===== src/rtl/pal_macrocell_core.sv =====
// pal_macrocell_core
// ------------------
// Programmable PAL fabric: a shared AND plane of P product terms, an OR plane
// per output, and one macrocell per output that selects a combinational or
// registered result with programmable polarity. Macrocell register outputs
// (Q) feed back into the AND plane as literals. Only Q is fed back, never the
// combinational sum, so a programmed configuration cannot form a
// combinational loop.
//
// Configuration is shifted serially into a shadow chain and then committed
// in one step to the active configuration. The running fabric is driven only
// by the active copy, so it keeps operating while a new load is in progress.
//
// Active configuration layout (K = 2*(N+M) literals per term):
//   AND plane : bit p*K + k
//               k = 2i / 2i+1        -> INPUT_VARS[i] true / complement
//               k = 2(N+j) / +1      -> Q[j] true / complement
//   OR plane  : bit P*K + m*P + p
//   Macrocell : bit P*K + P*M + 2m   -> REG (1 = registered output)
//               bit P*K + P*M + 2m+1 -> INV (invert the sum)
//
// Ports:
//   CLK, RES_N   clock, asynchronous active-low reset
//   CFG_IN       serial configuration data
//   CFG_SHIFT    shift CFG_IN into the shadow chain this cycle
//   CFG_APPLY    commit shadow to active (needs exactly L bits, no error)
//   CFG_CLR      clear bit counter and CFG_ERR; wins over shift and apply
//   CFG_OUT      shadow[0], for readback or daisy-chaining
//   CFG_READY    bit counter equals L
//   CFG_ERR      sticky protocol error (overflow, bad apply, shift+apply)
//   CFG_ACTIVE   a configuration has been committed since reset
//   INPUT_VARS   N logic inputs
//   OUTPUT_VALS  M logic outputs
module pal_macrocell_core #(
    parameter int N = 8,
    parameter int M = 4,
    parameter int P = 16
) (
    input  logic         CLK,
    input  logic         RES_N,
    input  logic         CFG_IN,
    input  logic         CFG_SHIFT,
    input  logic         CFG_APPLY,
    input  logic         CFG_CLR,
    output logic         CFG_OUT,
    output logic         CFG_READY,
    output logic         CFG_ERR,
    output logic         CFG_ACTIVE,
    input  logic [N-1:0] INPUT_VARS,
    output logic [M-1:0] OUTPUT_VALS
);

    localparam int K       = 2 * (N + M);
    localparam int L       = P * K + P * M + 2 * M;
    localparam int CW      = $clog2(L + 1);
    localparam int OR_BASE = P * K;
    localparam int MC_BASE = P * K + P * M;
    localparam logic [CW-1:0] L_CNT = CW'(L);

    logic [L-1:0]  shadow_q, shadow_d;
    logic [L-1:0]  active_q, active_d;
    logic [CW-1:0] cnt_q, cnt_d;
    logic          err_q, err_d;
    logic          act_q, act_d;
    logic [M-1:0]  q_q, q_d;

    logic [K-1:0]  lits;
    logic [P-1:0]  term;
    logic [M-1:0]  sum;
    logic [M-1:0]  reg_sel;

    // ------------------------------------------------------------------
    // Fabric evaluation from the active configuration
    // ------------------------------------------------------------------
    always_comb begin
        lits = '0;
        for (int i = 0; i < N; i++) begin
            lits[2*i]   = INPUT_VARS[i];
            lits[2*i+1] = ~INPUT_VARS[i];
        end
        for (int j = 0; j < M; j++) begin
            lits[2*(N+j)]   = q_q[j];
            lits[2*(N+j)+1] = ~q_q[j];
        end
    end

    // A term with no literal selected would otherwise AND to 1; it is
    // forced to 0 so unprogrammed terms never contribute to a sum.
    always_comb begin
        term = '0;
        for (int p = 0; p < P; p++) begin
            term[p] = (|active_q[p*K +: K]) & (&(lits | ~active_q[p*K +: K]));
        end
    end

    always_comb begin
        sum     = '0;
        reg_sel = '0;
        for (int m = 0; m < M; m++) begin
            sum[m]     = (|(term & active_q[OR_BASE + m*P +: P]))
                         ^ active_q[MC_BASE + 2*m + 1];
            reg_sel[m] = active_q[MC_BASE + 2*m];
        end
    end

    assign OUTPUT_VALS = (reg_sel & q_q) | (~reg_sel & sum);

    // ------------------------------------------------------------------
    // Configuration loader and macrocell registers
    // ------------------------------------------------------------------
    always_comb begin
        shadow_d = shadow_q;
        active_d = active_q;
        cnt_d    = cnt_q;
        err_d    = err_q;
        act_d    = act_q;
        q_d      = sum;

        if (CFG_CLR) begin
            cnt_d = '0;
            err_d = 1'b0;
        end else if (CFG_SHIFT && CFG_APPLY) begin
            err_d = 1'b1;
        end else if (CFG_SHIFT) begin
            // Shifting continues past L so the chain can still be used for
            // readback; the overflow is only flagged.
            shadow_d = {CFG_IN, shadow_q[L-1:1]};
            if (cnt_q == L_CNT) begin
                err_d = 1'b1;
            end else begin
                cnt_d = cnt_q + CW'(1);
            end
        end else if (CFG_APPLY) begin
            if ((cnt_q == L_CNT) && !err_q) begin
                active_d = shadow_q;
                cnt_d    = '0;
                act_d    = 1'b1;
                // Macrocells start the new configuration from a known state.
                q_d      = '0;
            end else begin
                err_d = 1'b1;
            end
        end
    end

    always_ff @(posedge CLK or negedge RES_N) begin
        if (!RES_N) begin
            shadow_q <= '0;
            active_q <= '0;
            cnt_q    <= '0;
            err_q    <= 1'b0;
            act_q    <= 1'b0;
            q_q      <= '0;
        end else begin
            shadow_q <= shadow_d;
            active_q <= active_d;
            cnt_q    <= cnt_d;
            err_q    <= err_d;
            act_q    <= act_d;
            q_q      <= q_d;
        end
    end

    assign CFG_OUT    = shadow_q[0];
    assign CFG_READY  = (cnt_q == L_CNT);
    assign CFG_ERR    = err_q;
    assign CFG_ACTIVE = act_q;

endmodule


===== config.mk =====
export PLATFORM = ihp-sg13g2
export DESIGN_NAME = pal_macrocell_core
export DESIGN_NICKNAME = d
export VERILOG_FILES = /design/src/rtl/pal_macrocell_core.sv
export SDC_FILE = /design/constraint.sdc
export NUM_CORES = 2
export LEC_CHECK = 0
export ABC_AREA = 1
export BUFFER_PORTS_ARGS = -buffer_cell sg13g2_buf_4
export CAP_MARGIN = 30
export CORE_UTILIZATION = 40
export DETAILED_ROUTE_END_ITERATION = 6
export SETUP_SLACK_MARGIN = 0.1
export SLEW_MARGIN = 20
export SYNTH_ARGS = -nofsm -noshare
export SYNTH_HDL_FRONTEND = slang
export SYNTH_SLANG_ARGS = --single-unit
export TNS_END_PERCENT = 1

===== constraint.sdc =====
create_clock -name CLK -period 1.87 [get_ports CLK]
set_clock_uncertainty 0.1 [all_clocks]
set_input_delay 0.374 -clock CLK [delete_from_list [all_inputs] [get_ports CLK]]
set_output_delay 0.374 -clock CLK [all_outputs]
set_load 0.01 [all_outputs]

After elaboration in Yosys (flattened, before gate mapping)
Index checks and enable logic that the tools add are counted.
{"block": "totals", "romBits": 0, "n_memories": 0, "in_bits": 14, "latch_bits": 0, "regBits": 927, "ram_bits": 0, "out_inout_bits": 8}
{"block": "classes", "n_lt_le_gt_ge": 0, "div_mod_pow": 0, "eq_ne": 5, "n_mux": 17, "shifts": 0, "addsub": 1, "n_mul": 0, "n_bitwise": 75, "reduce_logical": 46}
{"cell": "24-bit NOT", "n": 16}
{"cell": "24-bit bitwise OR", "n": 16}
{"cell": "24-bit AND reduction", "n": 16}
{"cell": "24-bit OR reduction", "n": 16}
{"cell": "16-bit AND", "n": 4}
{"cell": "16-bit OR reduction", "n": 4}
{"cell": "9-bit 2-to-1 mux", "n": 6}
{"cell": "4-bit 2-to-1 mux", "n": 5}
{"cell": "1-bit AND", "n": 16}
{"cell": "1-bit NOT", "n": 15}
{"cell": "9-bit by 1-bit adder with 9-bit output (second input constant)", "n": 1}
{"cell": "9-bit == test (second input constant)", "n": 1}
{"cell": "4-bit AND", "n": 2}
{"cell": "1-bit 2-to-1 mux", "n": 6}
{"cell": "3-bit AND reduction", "n": 2}
{"cell": "3-bit nonzero test", "n": 2}
{"cell": "5-bit AND reduction", "n": 1}
{"cell": "4-bit by 1-bit inequality test with 1-bit output (second input constant)", "n": 1}
{"cell": "4-bit inequality test (second input constant)", "n": 1}
{"cell": "4-bit NOT", "n": 1}
{"cell": "4-bit bitwise OR", "n": 1}
{"cell": "4-bit AND reduction", "n": 1}
{"cell": "4-bit nonzero test", "n": 1}
{"cell": "1-bit bitwise XOR", "n": 4}
{"cell": "4 further kinds", "n": 5}

Logic depth before layout (Yosys ltp)
{"block": "depth", "ltp_word": 12, "ltp_mapped": 19, "depth_no_buf": 16}

Worst setup path before layout
Ideal clock, no wire load.
{"block": "synth_path", "kind": "input port to output port", "startpoint": "in INPUT_VARS[5]", "endpoint": "out OUTPUT_VALS[0]", "t_arrival_ns": 1.333, "path_slack_ns": 0.063, "path_stages": 19, "n_path_buf": 3, "cell_sequence": "buf_16 inv_8 buf_16 nand2_1 nand2_2 nor2_2 nand2_1 nor2_2 nand3_1 buf_8 nor2b_1 nor2_2 nand2_2 nor2_2 nand2_2 nand2_2 nand2_2 nand2_2 nand2_2"}
{"block": "synth_via", "elab_chain_cells": 9, "elab_cells_between_ends": 54, "classes_between": "bitwise (37); reduce/logical (17)"}
{"element": "start: declaration", "line_no": "49", "text": "input logic [N-1:0] INPUT_VARS,"}
{"element": "1-bit NOT", "line_no": "79", "text": "lits[2*i+1] = ~INPUT_VARS[i];"}
{"element": "24-bit bitwise OR", "line_no": "92", "text": "term[p] = (|active_q[p*K +: K]) & (&(lits | ~active_q[p*K +: K]));"}
{"element": "24-bit AND reduction", "line_no": "92"}
{"element": "1-bit AND", "line_no": "92"}
{"element": "16-bit AND *", "line_no": "100", "text": "sum[m] = (|(term & active_q[OR_BASE + m*P +: P]))"}
{"element": "16-bit OR reduction *", "line_no": "100"}
{"element": "1-bit bitwise XOR *", "line_no": "101", "text": "^ active_q[MC_BASE + 2*m + 1];"}
{"element": "4-bit AND *", "line_no": "106", "text": "assign OUTPUT_VALS = (reg_sel & q_q) | (~reg_sel & sum);"}
{"element": "4-bit bitwise OR *", "line_no": "106"}
{"element": "end: declaration", "line_no": "50", "text": "output logic [M-1:0] OUTPUT_VALS"}
Every way passes the cells marked *; elsewhere a longest branch is shown, timed or not.

Worst setup path after layout
{"block": "layout_path", "startpoint": "reg q_q[1]", "endpoint": "reg q_q[3]"}
{"block": "layout_via", "elab_chain_cells": 12, "elab_cells_between_ends": 57, "classes_between": "mux (5); bitwise (35); reduce/logical (17)"}
{"element": "start: declaration", "line_no": "65", "text": "logic [M-1:0] q_q, q_d;"}
{"element": "start signal: assignment", "line_no": "160", "text": "q_q <= q_d;"}
{"element": "1-bit NOT", "line_no": "83", "text": "lits[2*(N+j)+1] = ~q_q[j];"}
{"element": "24-bit bitwise OR", "line_no": "92"}
{"element": "24-bit AND reduction", "line_no": "92"}
{"element": "1-bit AND", "line_no": "92"}
{"element": "16-bit AND *", "line_no": "100"}
{"element": "16-bit OR reduction *", "line_no": "100"}
{"element": "1-bit bitwise XOR *", "line_no": "101"}
{"element": "4-bit 2-to-1 mux", "line_no": "134", "text": "if ((cnt_q == L_CNT) && !err_q) begin"}
{"element": "4-bit 2-to-1 mux", "line_no": "133", "text": "end else if (CFG_APPLY) begin"}
{"element": "4-bit 2-to-1 mux", "line_no": "124", "text": "end else if (CFG_SHIFT) begin"}
{"element": "4-bit 2-to-1 mux", "line_no": "122", "text": "end else if (CFG_SHIFT && CFG_APPLY) begin"}
{"element": "4-bit 2-to-1 mux *", "line_no": "119", "text": "if (CFG_CLR) begin"}
{"element": "net q_d[3]", "line_no": "65"}
The timed path passes the listed nets; every way through them passes the cells marked *.
A chain may end at the register's enable or synchronous reset.

==> impl_metrics.tcl <==
set metrics [dict create \
    core_um2 190000 \
    r2r_start "q_q[1]" \
    num_vias 32900 \
    outcome "finished, violations left" \
    clock_sinks 927 \
    synth_cell_type_count 29 \
    tightest_slew_ps 255 \
    synth_xor_xnor_area_share_pct 0 \
    ys.flop_type "dfrbpq_1" \
    cp_top_family "buffers and inverters" \
    max_stage_delay_ps 230 \
    netlist_instances 4698 \
    pin_count 22 \
    route.metal3.wl_um 68600 \
    die-area_um2 224000 \
    p_leak_nw 6890 \
    start_util_pct 40.4 \
    crit_top_cell "buf_1" \
    final_nets 5496 \
    fanout_violations 1 \
    reg2reg_depth 31 \
    synth.top_cell.area_share_pct 59.1 \
    p_per_area_nw_per_um2 598 \
    drt_iter0_drc 1713 \
    firstDrtPassIters 5 \
    viasPerCell 5.99 \
    grt_pass1_wl_um 232000 \
    layout_commonest_cell "nand2_1" \
    routedWlPerCell_um 27.5 \
    drc_errors 0 \
    root_buffer "buf_16" \
    worstSetupStartpoint "q_q[1]" \
    row_count 115 \
    cp.required_ps 2050 \
    grt_max_degree 17 \
    synth_compound_area_share_pct 12.3 \
    dp_hpwl_um 115000 \
    min_period_ps 2630 \
    crit_fanout 4 \
    gp_congestion 0.459 \
    failed_checks "fanout limit, setup timing" \
    ys_top_cells_by_area "dfrbpq_1 (59%), nand2_1 (12%), o21ai_1 (10%)" \
    drv_cap 0 \
    numCtsBuffers 165 \
    crit_cells 31 \
    grt.total_usage_pct 8.68 \
    path_buf_inv 19 \
    die_x_um 473 \
    metal2_length_um 78900 \
    htreeDepth 5 \
    final_cell_mix "nand2_1 (1248), dfrbpq_1 (923), o21ai_1 (886)" \
    taps 0 \
    synth-simple-area-share_pct 19.7 \
    drive_above_1_share_pct 11.6 \
    clkTransAtPathRegs_ps 30 \
    gr-total-overflow 0 \
    finalSetupViolations 5 \
    synth_area_per_cell_um2 16.4 \
    dr_wl_metal4_um 3630 \
    critPathSlowestCell "dfrbpq_2" \
    holdWs_ps 59.6 \
    ant_nets 0 \
    ff2ff_setup_slack_ps -760 \
    detail_route.wirelength_um 151000 \
    ys_seq_area_share_pct 59.1 \
    ys_ff_latch 927 \
    hold_class "in -> reg" \
    synth_comb_area_leader "simple AND/OR/NAND/NOR gates" \
    syn_area_um2 76900 \
    crit_end "q_q[3]" \
    antenna_found_initial 0 \
    drv_slew 0 \
    die_h_um 473 \
    clockBufferDepth 4 \
    syn_to_final_growth_pct 16.8 \
    ir_drop_mv 46.3 \
    hold-path-cell-count 3 \
    syn_nets 4712 \
    layout_setup_ws_ps -756 \
    first_global_vias 33400 \
    final_util_pct 47.2 \
    slew_headroom_pct 89.8 \
    synth.area.mux_share_pct 0.0236 \
    hold_viol_final 0 \
    clk_latency_ps 400 \
    setup.worst_path.end_class "flop" \
    io_buffers 21 \
    rsz0062_at_grt "yes" \
    path_class "reg -> reg" \
    period_share_pct 140 \
    reg2reg_to "q_q[3]" \
    n_antenna_cell 0 \
    start_kind "flop" \
    fmax_mhz 381 \
    worstPathArrival_ps 2800 \
    synth_area_leader_cell "dfrbpq_1" \
    yosysWarnings 1 \
    cts_tree "built" \
]
[where the power goes]
group / switching [mW] / total [mW] / internal (mW)
sequential: 0.813 / 30.4 / 29.6
combinational: 2.10 / 3.19 / 1.09
clock: 6.32 / 20.1 / 13.8
total: 9.23 / 53.7 / 44.4
[state kept, by name (all words and copies together) (netlist names)]
signal / flops
CFG_ACTIVE: 1
CFG_ERR: 1
shadow_q: 456
active_q: 456
cnt_q: 9
q_q: 4
[kinds of logic after synthesis]
| logic type | Yosys count |
|---|---|
| flip-flops | 927 |
| buffers and inverters | 757 |
| AND/OR/NAND/NOR | 1979 |
| AO/OA/AOI/OAI | 1034 |
| multiplexers | 1 |
[repair_timing]
item	CTS	global route
resized for setup	38	60
setup buffers	25	15
hold endpoints to repair	1	0
hold buffers	1	0
cloned	0	0
pin swaps	15	20
endpoints found under the setup margin	15	133
[layout make-up]
class                           count  area (um2)
Multi-Input combinational cell   3014       24700
Fill cell                       10900      101000
Clock buffer                      177        8030
Clock inverter                      1        5.44
Timing Repair Buffer              873        8640
Inverter                          501        2910
Sequential cell                   927       45400
[per-layer routing]
| layer | vias to the layer above | track usage (%) | part of all wire, % |
|---|---|---|---|
| Metal2 | 15200 | 20.8 | 52 |
| Metal5 | - | 0 | 0.0040 |
| Metal3 | 528 | 14.4 | 45 |
| Metal1 | 17200 | - | - |
| Metal4 | 4 | 0.0425 | 2.4 |
[through the flow]
| step | setup TNS, ps | instance area (um2) | cells | setup WS, ps | total power [mW] |
|---|---|---|---|---|---|
| floorplan | 0 | 76900 | 4698 | 86.0 | 32.3 |
| detailed placement | -2430 | 80900 | 5274 | -518 | 33.7 |
| global route | -4560 | 89700 | 5493 | -925 | 55.2 |
| CTS | -3490 | 89400 | 5478 | -715 | 53.8 |
| global placement | -2470 | 80800 | 5270 | -533 | 33.6 |
| finish | -3470 | 89700 | 5493 | -756 | 53.7 |
[cells in the mapped netlist (3+ instances only)]
cell,number
nand2_2,77
a21oi_1,122
a22oi_1,24
inv_4,5
nand4_1,12
nor2_2,43
nor2b_2,10
nor3_1,19
inv_1,486
nand3_1,37
buf_1,72
o21ai_1,886
buf_2,78
buf_4,40
and2_1,5
inv_2,3
nor2b_1,42
nor3_2,4
nand2b_1,15
buf_8,37
nand2_1,1261
dfrbpq_1,927
inv_8,7
nor2_1,453
buf_16,29
[worst min path at each step]
stage                             start            end
final                            CFG_IN  shadow_q[455]
after global routing             CFG_IN  shadow_q[455]
after CTS                        CFG_IN  shadow_q[455]
after detailed placement  shadow_q[139]  shadow_q[139]
after global placement    shadow_q[369]  shadow_q[369]
after floorplan           active_q[437]  active_q[437]
[tightest hold or removal path, delay by kind of cell]
kind                   cells  cell delay, ps
buffers and inverters      1              60
and+or+nand+nor            1              60
AOI/OAI and AO/OA          1              30
Power figures use the tool's default switching activity.
